$ cat src/rtl/bram_arbiter_pkg.sv
// Shared types and constants for the BRAM read arbiter.
// Holds the response FSM state encoding and the legal client-count range.
package bram_arbiter_pkg;

  typedef enum logic {
    IDLE = 1'b0,
    RESP = 1'b1
  } arb_state_t;

  localparam int CLIENT_COUNT_MIN = 2;
  localparam int CLIENT_COUNT_MAX = 8;

endpackage

$ cat src/rtl/rr_arbiter.sv
// Combinational round-robin selector.
// Searches the request vector starting one past last_grant, wrapping modulo N.
module rr_arbiter #(
  parameter int N  = 2,
  parameter int IW = (N > 1) ? $clog2(N) : 1
) (
  input  logic [N-1:0]  request,
  input  logic [IW-1:0] last_grant,
  output logic [N-1:0]  grant,
  output logic [IW-1:0] index,
  output logic          any
);

  logic [IW-1:0] cand [N];

  // cand[k] is the client examined at search position k (highest priority first).
  genvar gi;
  generate
    for (gi = 0; gi < N; gi++) begin : g_cand
      assign cand[gi] = IW'((int'(last_grant) + gi + 1) % N);
    end
  endgenerate

  always_comb begin
    grant = '0;
    index = '0;
    any   = 1'b0;
    for (int k = 0; k < N; k++) begin
      if (!any && request[cand[k]]) begin
        any               = 1'b1;
        index             = cand[k];
        grant[cand[k]]    = 1'b1;
      end
    end
  end

endmodule

$ cat src/rtl/bram_read_arbiter.sv
// Shares one BRAM read port among CLIENT_COUNT requesters, one read outstanding.
// A new grant is issued in the same cycle the pending response is accepted.
module bram_read_arbiter
  import bram_arbiter_pkg::*;
#(
  parameter int ENTRY_COUNT  = 1024,
  parameter int DATA_WIDTH   = 32,
  parameter int CLIENT_COUNT = 2,
  parameter int AW           = $clog2(ENTRY_COUNT)
) (
  input  logic                         clk,
  input  logic                         reset,
  input  logic [CLIENT_COUNT-1:0]      req_valid,
  input  logic [CLIENT_COUNT*AW-1:0]   req_address,
  output logic [CLIENT_COUNT-1:0]      req_ready,
  output logic [CLIENT_COUNT-1:0]      resp_valid,
  input  logic [CLIENT_COUNT-1:0]      resp_ready,
  output logic [DATA_WIDTH-1:0]        resp_data,
  output logic                         bram_read_enable,
  output logic [AW-1:0]                bram_read_address,
  input  logic [DATA_WIDTH-1:0]        bram_read_data
);

  localparam int IW = $clog2(CLIENT_COUNT);

  generate
    if (CLIENT_COUNT < CLIENT_COUNT_MIN || CLIENT_COUNT > CLIENT_COUNT_MAX) begin : g_bad_count
      $error("bram_read_arbiter: CLIENT_COUNT out of range");
    end
  endgenerate

  arb_state_t          state_reg, state_next;
  logic [IW-1:0]       owner_reg, owner_next;
  logic [IW-1:0]       last_grant_reg, last_grant_next;
  logic [CLIENT_COUNT-1:0] grant;
  logic [IW-1:0]       grant_index;
  logic                grant_any;
  logic                accept;
  logic                free;
  logic                grant_en;

  rr_arbiter #(
    .N  (CLIENT_COUNT),
    .IW (IW)
  ) u_rr (
    .request    (req_valid),
    .last_grant (last_grant_reg),
    .grant      (grant),
    .index      (grant_index),
    .any        (grant_any)
  );

  assign accept   = (state_reg == RESP) && resp_ready[owner_reg];
  assign free     = (state_reg == IDLE) || accept;
  // Gating with reset keeps the combinational outputs quiet while reset is held.
  assign grant_en = free && grant_any && !reset;

  always_ff @(posedge clk or posedge reset) begin
    if (reset) begin
      state_reg      <= IDLE;
      owner_reg      <= '0;
      last_grant_reg <= IW'(CLIENT_COUNT - 1);
    end else begin
      state_reg      <= state_next;
      owner_reg      <= owner_next;
      last_grant_reg <= last_grant_next;
    end
  end

  always_comb begin
    state_next        = state_reg;
    owner_next        = owner_reg;
    last_grant_next   = last_grant_reg;
    req_ready         = '0;
    bram_read_enable  = 1'b0;
    bram_read_address = '0;
    if (grant_en) begin
      state_next        = RESP;
      owner_next        = grant_index;
      last_grant_next   = grant_index;
      req_ready         = grant;
      bram_read_enable  = 1'b1;
      bram_read_address = req_address[grant_index*AW +: AW];
    end else if (accept) begin
      state_next = IDLE;
    end
  end

  genvar gi;
  generate
    for (gi = 0; gi < CLIENT_COUNT; gi++) begin : g_resp
      assign resp_valid[gi] = (state_reg == RESP) && (owner_reg == IW'(gi));
    end
  endgenerate

  // The BRAM holds its output while enable is low, so data stays stable during a stall.
  assign resp_data = bram_read_data;

endmodule

$ cat config.mk
export PLATFORM = ihp-sg13g2
export DESIGN_NAME = bram_read_arbiter
export DESIGN_NICKNAME = d
export VERILOG_FILES = /design/src/rtl/bram_arbiter_pkg.sv /design/src/rtl/rr_arbiter.sv /design/src/rtl/bram_read_arbiter.sv
export SDC_FILE = /design/constraint.sdc
export NUM_CORES = 1
export LEC_CHECK = 0
export BUFFER_PORTS_ARGS = -buffer_cell sg13g2_buf_2
export CORE_AREA = 20 20 83 86
export DETAILED_ROUTE_END_ITERATION = 6
export DIE_AREA = 0 0 103 106
export GPL_ROUTABILITY_DRIVEN = 0
export GPL_TIMING_DRIVEN = 0
export PLACE_DENSITY = 0.65
export SETUP_SLACK_MARGIN = 0.5
export SYNTH_ARGS = -nofsm -noshare
export SYNTH_HDL_FRONTEND = slang
export SYNTH_SLANG_ARGS = --single-unit
$ cat constraint.sdc
create_clock -name clk -period 4 [get_ports clk]
set_input_delay 1.2 -clock clk [delete_from_list [all_inputs] [get_ports clk]]
set_output_delay 1.2 -clock clk [all_outputs]
set_load 0.005 [all_outputs]
Yosys cells after proc, flatten, opt, wreduce, memory -nomap -nowiden
Index checks and enable logic that the tools add are counted.
Word-level totals
  bits in registers: 3
  logic and storage cells: 48
Operators by class
  $add $sub $neg: 2
  multipliers: 1
  order comparisons: 5
  shifts and indexed selects: 1
  mux-type cells: 21
  bitwise logic cells: 3
  reduce and logical (&&, ||, !) cells: 12
Operators with widths (number)
  $shiftx A20 B6 Y10: 1
  $mux W1: 15
  $mux W10: 1
  $logic_and A1 B1 Y1: 8
  $lt A1 B2 Y1 const B: 3
  $mux W2: 3
  $mul A1 B3 Y4 const B: 1
  $add A1 B1 Y1 const B: 2
  $demux W1 S1: 2
  $ge A1 B1 Y1 const B: 2
  $logic_not A1 Y1: 2
  $not A1 Y1: 2
  $or A2 B2 Y2: 1
  $reduce_bool A2 Y1: 1
  $logic_or A1 B1 Y1: 1

Logic depth before layout (Yosys ltp)
Gate-level depths: netlist of run 1.
  depth after elaboration: 10
  gate-level depth with buffers: 5
  gate-level depth less buffers: 4

Cells and area by module
A second synthesis of run 1 with hierarchy kept.
Unflattened totals
  cells, all modules: 96
  area, all modules: 943.5 µm²
By module, submodules not included
  bram_read_arbiter: instances 1, cells each 90, area an instance 894.5 µm², seq. area each 147.0 µm²
  rr_arbiter: instances 1, cells each 6, area an instance 49.0 µm², seq. area each 0.0 µm²

Worst setup path before layout of run 1
OpenSTA, ideal clock, no wires.
  path type: input -> output
  from: input port resp_ready[0]
  to: output port bram_read_address[0]
  arrival: 1.719 ns
  data required time: 2.800 ns
  setup slack: 1.081 ns
  stages: 4
  cells stage by stage: mux2_1 > o21ai_1 > buf_2 > nor2_1
Between the ends
  cells in the longest elaborated chain, start to end: 7
Ends and longest elaborated chain
  start, declared: RTL line bram_read_arbiter.sv:17  | input logic [CLIENT_COUNT-1:0] resp_ready,
  $mux W1 (implied by the code) (2 in a row): RTL line bram_read_arbiter.sv:53  | assign accept = (state_reg == RESP) && resp_ready[owner_reg];
  $logic_and A1 B1 Y1: RTL line bram_read_arbiter.sv:53
  $logic_or A1 B1 Y1: RTL line bram_read_arbiter.sv:54  | assign free = (state_reg == IDLE) || accept;
  $logic_and A1 B1 Y1 (2 in a row): RTL line bram_read_arbiter.sv:56  | assign grant_en = free && grant_any && !reset;
  $mux W10: RTL line bram_read_arbiter.sv:77  | if (grant_en) begin
  end, declared: RTL line bram_read_arbiter.sv:20  | output logic [AW-1:0] bram_read_address,
No other way between the ends. The select of a mux whose other input is x is not followed.

Final worst setup path of run 1
  from: input port resp_ready[0]
  to: output port bram_read_address[5]
The elaborated chain is that of the path after synthesis.

==> parameters.txt, run 1 <==
Parameter                              Value

Run status
  Run status    finished, final reports clean

STA
  Worst-case headroom to the max-slew limit    about nine tenths
  Fmax achieved    roughly 0.3 GHz
  Number of max-fanout violations in the final report    0
  Transition at the pin with the smallest max-transition slack    0.269 ns
  Number of setup violations in the final report    0
  Final Critical Period    3.32 ns
  Final-report hold violation count    0
  Clock tree skew after final layout    approximately 0.00025 ns
  Total Negative Setup Slacks    0 ns
  Slew Viols, Final    0
  RSZ-0062 raised after global routing    false
  Share of the clock period used by the worst path    83.1%

Floorplanning
  Die width    approximately 100 microns
  Ports    105
  Die footprint    ~11000 sq um
  Initial Util    about a fifth
  Tapcell count    0
  Chip height    around 110 microns
  Core box area    ~3800 sq um
  Placement row count    16

Logic synthesis
  Number of warnings issued by yosys    1
  Synth Instances    a little over 80
  Post-synthesis net count    roughly 140
  Share of the yosys chip area belonging to registers    18.6%
  FF+latch count, synth    3
  Post-synthesis instance area    roughly 790 sq um
  Synthesized area per cell    approximately 9.5 sq um
  Library cells used by synthesis    14

Job
  Max-cap check violation count    0

Routing
  Metal3 Routed Length    2.32 mm
  WL Metal2    1.97 mm
  First-pass iteration count of the detailed router    4
  Starting DRT DRC Count    34
  Number of vias in the routed layout    about 700
  Total DRC errors in the routed layout    0
  Avg WL per Cell    about 27 microns
  Ratio of routed vias to standard cells    ~4.2
  Total Routed Length    between 4 and 5 mm
  Routed Antenna Nets    0
  Routed wire length on Metal4    6 microns

Hold path
  Instance count along the most critical hold path    2
  Path category of the worst min-delay check    reg -> reg
  Worst Hold End    state_reg$_DFFE_PP0P_
  Hold path startpoint    state_reg$_DFFE_PP0P_

Clock network
  Post-CTS repair timing setup buffer count    0
  Total of cells resized after clock tree synthesis    0
  Clock insertion delay at the later pin of the skew report    between 0.1 and 0.15 ns
  Total of hold buffers inserted after clock tree synthesis    0
  Number of buffers created by CTS    3
  TritonCTS clock tree    done
  Clock tree sinks    3
  Level count of the clock H-tree    1
  Clock transition at the register clock pins on the worst setup and hold paths after CTS    0.03 ns
  CTS root buf    sg13g2_buf_2
  Max Root-Sink Buffers    2

Finish
  Filler instances    267
  Relative area change from synthesis to final layout    89.4%
  Multi-input combinational cell area    about 360 sq um
  Antenna Cells    0
  Most common library cell in the layout ignoring fill and taps    sg13g2_buf_2
  Area of all sequential standard cells    147 sq um
  NumNets Final    approximately 220
  Top library cells by usage in the layout, fill and taps aside    76 x sg13g2_buf_2, 37 x sg13g2_buf_1, 15 x sg13g2_nor2_1, 10 x sg13g2_a22oi_1, 6 x sg13g2_inv_1
  Share of post-route cells with drive strength above 1    46.9%
  Post-layout instance count excluding filler cells    162

Critical path
  Sort of element at the start of the critical path    input pin
  RR Startpoint    owner_reg$_DFFE_PP0P_
  Worst-case register-to-register setup slack    3.02 ns
  Endpoint of the worst-slack reg-to-reg timing path    last_grant_reg$_DFFE_PP1P_
  Crit path launch    resp_ready[0]
  Required time worst endpoint    about 2.8 ns
  Largest driver fanout on the critical path    8
  Data arrival, critical path    2.12 ns
  Logic depth of the worst register-to-register path    4
  Element type at the critical path end    output pin
  Setup Crit Path Kind    in -> out

Placed design
  Hpwl dp    4.02 mm
  PortBufs    between 70 and 80
  Number of cells after detailed placement    between 150 and 200

Global routing
  Maximum number of pins on one net before global-route repair    9
  Vias in the first global route    757
  Wire length of the first global-routing pass    5.66 mm
  Global route overflow    0
  Total global-route track usage    roughly 5.2%
  Antenna violations before repair    0

Power and ir drop
  Worst VDD drop    0.371 mV
  Pleak    between 100 and 150 nW
  Power density over the cells    between 100 and 150 nW/um^2
[where the power goes]
group	switching [mW]	internal (mW)	total, mW
Sequential	0.00411	0.0508	0.0549
Clock	0.00908	0.0153	0.0245
Combinational	0.0352	0.0435	0.0787
Total	0.0484	0.110	0.158
[metrics by stage]
stage / total power [mW] / utilization (%) / setup WS (ns) / instance area (sq um) / hold WS (ns)
finish: 0.158 / 39.7 / 0.676 / 1500 / 0.317
CTS: 0.160 / 39.7 / 0.666 / 1500 / 0.324
global placement: 0.131 / 38.3 / 0.825 / 1440 / 0.305
global route: 0.169 / 39.7 / 0.577 / 1500 / 0.338
detailed placement: 0.135 / 38.8 / 0.668 / 1470 / 0.316
floorplan: 0.0921 / - / 1.08 / 791 / 0.286
[synthesized netlist by cell type]
master,n,area [sq um]
sg13g2_mux2_1,1,18.1
sg13g2_a21oi_1,2,18.1
sg13g2_nand2_1,1,7.26
sg13g2_dfrbpq_1,3,147
sg13g2_nor2b_1,2,18.1
sg13g2_a22oi_1,10,108
sg13g2_or2_1,1,9.07
sg13g2_o21ai_1,3,27.2
sg13g2_buf_1,34,247
sg13g2_inv_1,5,27.2
sg13g2_and2_1,3,27.2
sg13g2_nor2_1,15,109
sg13g2_nand2b_1,2,18.1
sg13g2_buf_2,1,9.07
[kinds of logic (layout without fill, tap and decap cells)]
| family | count (synthesis) | count (layout) | share of synthesized area (%) |
|---|---|---|---|
| buf+inv | 40 | 119 | 35.8 |
| simple gates | 24 | 24 | 23.9 |
| compound gates | 15 | 15 | 19.5 |
| flops | 3 | 3 | 18.6 |
| mux | 1 | 1 | 2.29 |
[worst max-delay path by stage]
stage | endpoint | slack, ns
after floorplan | bram_read_address[0] | 1.08
after global placement | bram_read_enable | 0.83
after detailed placement | bram_read_address[3] | 0.67
after CTS | bram_read_address[3] | 0.67
after global routing | bram_read_enable | 0.58
final | bram_read_address[5] | 0.68
[worst max-delay path, cell delays in order]
cell and delay [ns]:
sg13g2_buf_2 0.06, sg13g2_mux2_1 0.13, sg13g2_o21ai_1 0.24, sg13g2_buf_2 0.16, sg13g2_buf_1 0.17, sg13g2_nor2_1 0.08, sg13g2_buf_2 0.09
[cell type report]
| class | instances | area share, % |
|---|---|---|
| Timing Repair Buffer | 75 | 45.0 |
| Multi-Input combinational cell | 40 | 24.1 |
| Buffer | 35 | 17.1 |
| Sequential cell | 3 | 9.81 |
| Clock buffer | 3 | 1.82 |
| Inverter | 5 | 1.82 |
| Clock inverter | 1 | 0.363 |
[layer usage]
metal | track usage [%] | vias to the layer above | part of all wire (%)
Metal5 | 0 | - | 0
Metal4 | 0 | 0 | 0.14
Metal3 | 10.0 | 6 | 54
Metal2 | 10.8 | 286 | 46
Metal1 | - | 396 | -
No activity file was read; power rests on OpenSTA's default activity.
==> inputs of run 2 (changes only) <==
==> constraint.sdc (replaced) <==
create_clock -name clk -period 3.34 [get_ports clk]
set_input_delay 1.002 -clock clk [delete_from_list [all_inputs] [get_ports clk]]
set_output_delay 1.002 -clock clk [all_outputs]
set_load 0.005 [all_outputs]
==> run 2 against run 1 <==
Clock skew barely moved. Clock power is 20% higher. Sequential share of layout area fell by 0.071 points. Worst setup slack lost 0.083 ns. Highest routed layer unchanged.
==> parameters.txt, run 2 (synthesized netlist as in run 1, its figures left out) <==
Parameter                              Value

STA
  Worst slack on hold paths    about 0.32 ns
  Clock tree skew after final layout    roughly 0.00022 ns
  Fmax achieved    ~0.36 GHz
  Worst-case headroom to the max-slew limit    about 94%
  RSZ-0062 raised after global routing    false
  Share of the clock period used by the worst path    82.3%
  Number of max-fanout violations in the final report    0
  Transition at the pin with the smallest max-transition slack    between 0.15 and 0.2 ns
  Number of setup violations in the final report    0
  Slew Viols, Final    0
  Final-report hold violation count    0
  Total Negative Setup Slacks    0 ns
  Final Critical Period    2.75 ns

Critical path
  Crit path launch    req_valid[1]
  RR Startpoint    owner_reg$_DFFE_PP0P_
  Slowest cell on the critical path    sg13g2_buf_1
  Delay of the slowest cell on the worst path    0.17 ns
  Setup Crit Path Kind    in -> out
  Required time worst endpoint    around 2.3 ns
  Element type at the critical path end    output pin
  Data arrival, critical path    between 1.5 and 2 ns
  Worst-case register-to-register setup slack    ~2.4 ns
  Endpoint of the worst-slack reg-to-reg timing path    last_grant_reg$_DFFE_PP1P_
  Sort of element at the start of the critical path    input pin
  Capture point of the critical path    bram_read_address[5]
  Logic depth of the worst register-to-register path    5
  CP cell instances    buf_2, nand2_1, and2_1, buf_1, buf_1, a22oi_1, nor2_1, buf_2
  Largest driver fanout on the critical path    8

Power and ir drop
  Worst VDD drop    0.448 mV
  Pleak    149 nW
  Power density over the cells    around 130 nW/um^2
  Final Power    191 uW

Run status
  Run status    finished, final reports clean

Placed design
  Hpwl dp    approximately 4.0 mm
  PortBufs    ~70
  Post-place instance area    roughly 1500 sq um

Finish
  Final design instance area without fill    about 1500 sq um
  Filler instances    roughly 260
  Most common library cell in the layout ignoring fill and taps    sg13g2_buf_2
  Top library cells by usage in the layout, fill and taps aside    78 x sg13g2_buf_2, 36 x sg13g2_buf_1, 15 x sg13g2_nor2_1, 10 x sg13g2_a22oi_1, 6 x sg13g2_inv_1
  Share of the core filled with cells    about two fifths
  Share of post-route cells with drive strength above 1    roughly 48%
  Antenna Cells    0
  NumNets Final    between 200 and 250
  Relative area change from synthesis to final layout    90.8%

Clock network
  TritonCTS clock tree    done
  Number of buffers created by CTS    3
  Total of hold buffers inserted after clock tree synthesis    0
  Max Root-Sink Buffers    2
  CTS root buf    sg13g2_buf_2
  Clock tree sinks    3
  Clock transition at the register clock pins on the worst setup and hold paths after CTS    around 0.03 ns
  Level count of the clock H-tree    1
  Clock insertion delay at the later pin of the skew report    between 0.1 and 0.15 ns

Floorplanning
  Die width    103 microns
  Ports    ~110
  Placement row count    16
  Core box area    between 3000 and 4000 sq um
  Initial Util    a little over a fifth
  Tapcell count    0
  Chip height    roughly 110 microns
  Die footprint    roughly 11000 sq um

Routing
  First-pass iteration count of the detailed router    4
  Number of vias in the routed layout    a little under 700
  Ratio of routed vias to standard cells    between 4 and 5
  Avg WL per Cell    26.5 microns
  Total Routed Length    around 4.3 mm
  Starting DRT DRC Count    just over 40
  Total DRC errors in the routed layout    0
  Routed Antenna Nets    0

Global routing
  Maximum number of pins on one net before global-route repair    9
  Antenna violations before repair    0
  Vias in the first global route    763
  Wire length of the first global-routing pass    5.70 mm
  Global route overflow    0
  Total global-route track usage    5.21%

Hold path
  Path category of the worst min-delay check    reg -> reg

Job
  Max-cap check violation count    0
-- run 2: cell count changes in the layout (fill, tap and decap cells not counted) --
cell and change:
sg13g2_buf_2 +2, sg13g2_buf_1 -1
-- run 2: layout make-up --
type                       instances  area (sq um)  share of cell area (%)
timing repair buffer              76           686                    45.4
multi-input combinational         40           361                    23.9
buffer                            35           256                    16.9
sequential                         3           147                    9.74
clock buffer                       3          27.2                    1.80
inverter                           5          27.2                    1.80
clock inverter                     1          5.44                   0.361
-- run 2: critical path, delay by kind of cell --
family                 cells  cell delay, ns
and+or+nand+nor            3            0.21
AOI/OAI and AO/OA          1            0.11
buffers and inverters      4            0.41
-- run 2: repair_timing --
action	4_1_cts	5_1_grt
pin swaps	1	0
endpoints found under the hold margin	0	0
setup buffers	1	0
resized for setup	0	2
gates cloned	0	0
endpoints found under the setup margin	8	4
-- run 2: where the power goes --
group          internal (mW)  switching, mW  total (mW)
logic                 0.0532         0.0427      0.0960
registers             0.0608        0.00489      0.0657
clock network         0.0184         0.0109      0.0294
total                  0.132         0.0585       0.191
-- run 2: metal layers --
| metal | wire [microns] | global-route usage (%) | vias up |
|---|---|---|---|
| Metal3 | 2330 | 10.1 | 2 |
| Metal1 | - | - | 398 |
| Metal2 | 1990 | 10.8 | 282 |
| Metal4 | 2 | 0 | 0 |
| Metal5 | 0 | 0 | - |
-- run 2: how the worst min path moves through the flow --
| stage | cells past startpoint | from | slack, ns | to |
|---|---|---|---|---|
| CTS | 2 | owner_reg$_DFFE_PP0P_ | 0.32 | owner_reg$_DFFE_PP0P_ |
| detailed placement | 2 | owner_reg$_DFFE_PP0P_ | 0.32 | owner_reg$_DFFE_PP0P_ |
| finish | 2 | state_reg$_DFFE_PP0P_ | 0.32 | state_reg$_DFFE_PP0P_ |
| floorplan | 2 | state_reg$_DFFE_PP0P_ | 0.29 | state_reg$_DFFE_PP0P_ |
| global placement | 2 | state_reg$_DFFE_PP0P_ | 0.31 | state_reg$_DFFE_PP0P_ |
| global route | 2 | state_reg$_DFFE_PP0P_ | 0.34 | state_reg$_DFFE_PP0P_ |
-- run 2: through the flow --
step	worst slack, ns	cells
5_1_grt	0.511	163
3_5_place_dp	0.404	158
3_3_place_gp	0.561	155
4_1_cts	0.576	163
6_report	0.593	163
2_1_floorplan	0.817	83
==> inputs of run 3 (changes only) <==
--- a/config.mk
+++ b/config.mk
@@ -11,7 +11,7 @@
 export DIE_AREA = 0 0 103 106
 export GPL_ROUTABILITY_DRIVEN = 0
 export GPL_TIMING_DRIVEN = 0
-export PLACE_DENSITY = 0.65
+export PLACE_DENSITY = 0.67
 export SETUP_SLACK_MARGIN = 0.5
 export SYNTH_ARGS = -nofsm -noshare
 export SYNTH_HDL_FRONTEND = slang
==> constraint.sdc (replaced) <==
create_clock -name clk -period 2.5 [get_ports clk]
set_input_delay 0.75 -clock clk [delete_from_list [all_inputs] [get_ports clk]]
set_output_delay 0.75 -clock clk [all_outputs]
set_load 0.005 [all_outputs]
==> run 3 against run 2 <==
Non-clock buffer count grew 25. Clock skew rose by 0.00055 ns. Sequential share of layout area down 2.0 points. Cell count up 15%. Sequential power is 34% higher. Via count rose by 19%. First-iteration DRC count fell by 24%. Register-to-register slack worse by 1.7 ns. Worst hold slack better by 0.0052 ns. Clock power up 38%. Global-route usage rose by 0.84 points. Highest routed layer unchanged.
==> parameters.txt, run 3 (synthesized netlist as in run 1, its figures left out) <==
Parameter                              Value

Run status
  Run status    finished, final reports clean

Finish
  Antenna Cells    0
  Most common library cell in the layout ignoring fill and taps    sg13g2_buf_2
  Relative area change from synthesis to final layout    139%
  NumNets Final    247
  Share of the core filled with cells    approximately half
  Top library cells by usage in the layout, fill and taps aside    79 x sg13g2_buf_2, 53 x sg13g2_buf_1, 11 x sg13g2_nor2_2, 10 x sg13g2_a22oi_1, 6 x sg13g2_inv_1
  Share of post-route cells with drive strength above 1    between 50% and 60%
  Final design instance area without fill    between 1500 and 2000 sq um

Power and ir drop
  Power density over the cells    171 nW/um^2
  Net switching share of the total power    between 30% and 40%
  Pleak    between 100 and 150 nW
  Sequential share of power    27.1%
  Clock group share of total power    around an eighth
  Internal power    between 200 and 250 uW
  Comb pwr share    between 60% and 70%
  Net switching power    a little over 100 uW
  Worst VDD drop    about 1.2 mV

Critical path
  Largest driver fanout on the critical path    2
  Delay of the slowest cell on the worst path    around 0.13 ns
  Setup Crit Path Kind    in -> reg
  Sort of element at the start of the critical path    input pin
  Slowest cell on the critical path    sg13g2_mux2_1
  Element type at the critical path end    flop
  Required time worst endpoint    between 2 and 3 ns
  Family of cells with the greatest summed delay on the critical path    buffers and inverters
  Data arrival, critical path    between 2 and 2.5 ns
  Cell type with the highest occurrence count on the critical path    sg13g2_buf_1
  CP cell instances    buf_16, mux2_1, buf_1, buf_1, buf_2, buf_1, buf_1, buf_1, buf_1, buf_2, buf_1, buf_1, buf_1, buf_1, buf_1, buf_1, buf_2, buf_1, buf_1, buf_1, nand2b_1, o21ai_1
  Buf+Inv Stages, Crit Path    19

Routing
  Avg WL per Cell    around 26 microns
  Starting DRT DRC Count    31
  Routed Antenna Nets    0
  Total Routed Length    approximately 5 mm
  Routed wire length on Metal4    90 microns
  Ratio of routed vias to standard cells    approximately 4.3
  First-pass iteration count of the detailed router    4
  Number of vias in the routed layout    813
  Metal3 Routed Length    between 2 and 2.5 mm
  Total DRC errors in the routed layout    0
  WL Metal2    around 2.6 mm

STA
  Number of setup violations in the final report    0
  Clock tree skew after final layout    just under 0.0008 ns
  Worst-case headroom to the max-slew limit    95.5%
  Total Negative Setup Slacks    0 ns
  Fmax achieved    between 0.4 and 0.5 GHz
  Transition at the pin with the smallest max-transition slack    around 0.11 ns
  Share of the clock period used by the worst path    approximately nine tenths
  Number of max-fanout violations in the final report    0
  Final-report hold violation count    0
  RSZ-0062 raised after global routing    true
  Worst slack on hold paths    0.324 ns
  Final Critical Period    2.27 ns
  Slew Viols, Final    0

Floorplanning
  Initial Util    21.0%
  Placement row count    16
  Die width    103 microns
  Chip height    106 microns
  Core box area    3770 sq um
  Die footprint    between 10000 and 15000 sq um
  Ports    roughly 110
  Tapcell count    0

Hold path
  Path category of the worst min-delay check    reg -> reg

Clock network
  TritonCTS clock tree    done
  Number of buffers created by CTS    3
  CTS root buf    sg13g2_buf_2
  Level count of the clock H-tree    1
  Clock tree sinks    3
  Clock insertion delay at the later pin of the skew report    0.14 ns
  Max Root-Sink Buffers    2
  Clock transition at the register clock pins on the worst setup and hold paths after CTS    0.03 ns

Global routing
  Total global-route track usage    6.05%
  Maximum number of pins on one net before global-route repair    9
  Antenna violations before repair    0
  Global route overflow    0
  Vias in the first global route    roughly 830
  Wire length of the first global-routing pass    between 6 and 7 mm

Placed design
  Post-place instance area    1470 sq um
  Hpwl dp    slightly above 4 mm
  PortBufs    72

Job
  Max-cap check violation count    0
## run 3: routing by layer
metal / up-vias / track usage [%] / share of wire, %
Metal5: - / 0 / 0
Metal4: 0 / 0 / 1.8
Metal3: 18 / 9.68 / 45
Metal2: 344 / 15.4 / 53
Metal1: 451 / - / -
## run 3: path summary, 6_finish.rpt
check | from | cells after the start | slack, ns | end
worst min register to register | owner_reg$_DFFE_PP0P_ | 2 | 0.32 | owner_reg$_DFFE_PP0P_
worst min-delay path | owner_reg$_DFFE_PP0P_ | 2 | 0.32 | owner_reg$_DFFE_PP0P_
worst max-delay path | resp_ready[0] | 22 | 0.23 | state_reg$_DFFE_PP0P_
min in group asynchronous | reset | 2 | 0.90 | last_grant_reg$_DFFE_PP1P_
max in group asynchronous | reset | 2 | 1.58 | owner_reg$_DFFE_PP0P_
worst max register to register | owner_reg$_DFFE_PP0P_ | 21 | 0.62 | state_reg$_DFFE_PP0P_
## run 3: power by group through the flow
stage / combinational [mW] / sequential (mW) / clock (mW)
finish: 0.196 / 0.0880 / 0.0407
global placement: 0.121 / 0.0881 / 0
global route: 0.213 / 0.0899 / 0.0434
floorplan: 0.0610 / 0.0863 / 0
detailed placement: 0.127 / 0.0888 / 0
CTS: 0.170 / 0.0883 / 0.0413
## run 3: cell type report
class	instances	area, sq um
Timing Repair Buffer	101	1010
Clock inverter	1	5.44
Fill cell	235	1880
Sequential cell	3	147
Buffer	35	259
Multi-Input combinational cell	40	414
Inverter	5	27.2
Clock buffer	3	27.2
## run 3: worst reg2reg max path: stages (launching register included)
cell	delay, ns
sg13g2_dfrbpq_1	0.21
sg13g2_mux2_1	0.20
sg13g2_buf_1	0.08
sg13g2_buf_1	0.06
sg13g2_buf_2	0.07
sg13g2_buf_1	0.06
sg13g2_buf_1	0.07
sg13g2_buf_1	0.06
sg13g2_buf_1	0.06
sg13g2_buf_2	0.07
sg13g2_buf_1	0.06
sg13g2_buf_1	0.06
sg13g2_buf_1	0.06
sg13g2_buf_1	0.07
sg13g2_buf_1	0.06
sg13g2_buf_1	0.06
sg13g2_buf_2	0.07
sg13g2_buf_1	0.06
sg13g2_buf_1	0.06
sg13g2_buf_1	0.07
sg13g2_nand2b_1	0.09
sg13g2_o21ai_1	0.05
## run 3: timing repair
action,in CTS,in global routing
endpoints found under the setup margin,13,14
setup buffers,21,5
endpoints found under the hold margin,0,0
resized for setup,22,13
pin swaps,8,6
hold buffers,0,0
## run 3: per-stage QoR
stage	setup slack, ns	power [mW]	cells
after floorplan	0.481	0.147	83
after global placement	0.237	0.209	155
after detailed placement	0.0752	0.215	158
after CTS	0.368	0.300	183
after global routing	0.136	0.346	188
final	0.235	0.325	188
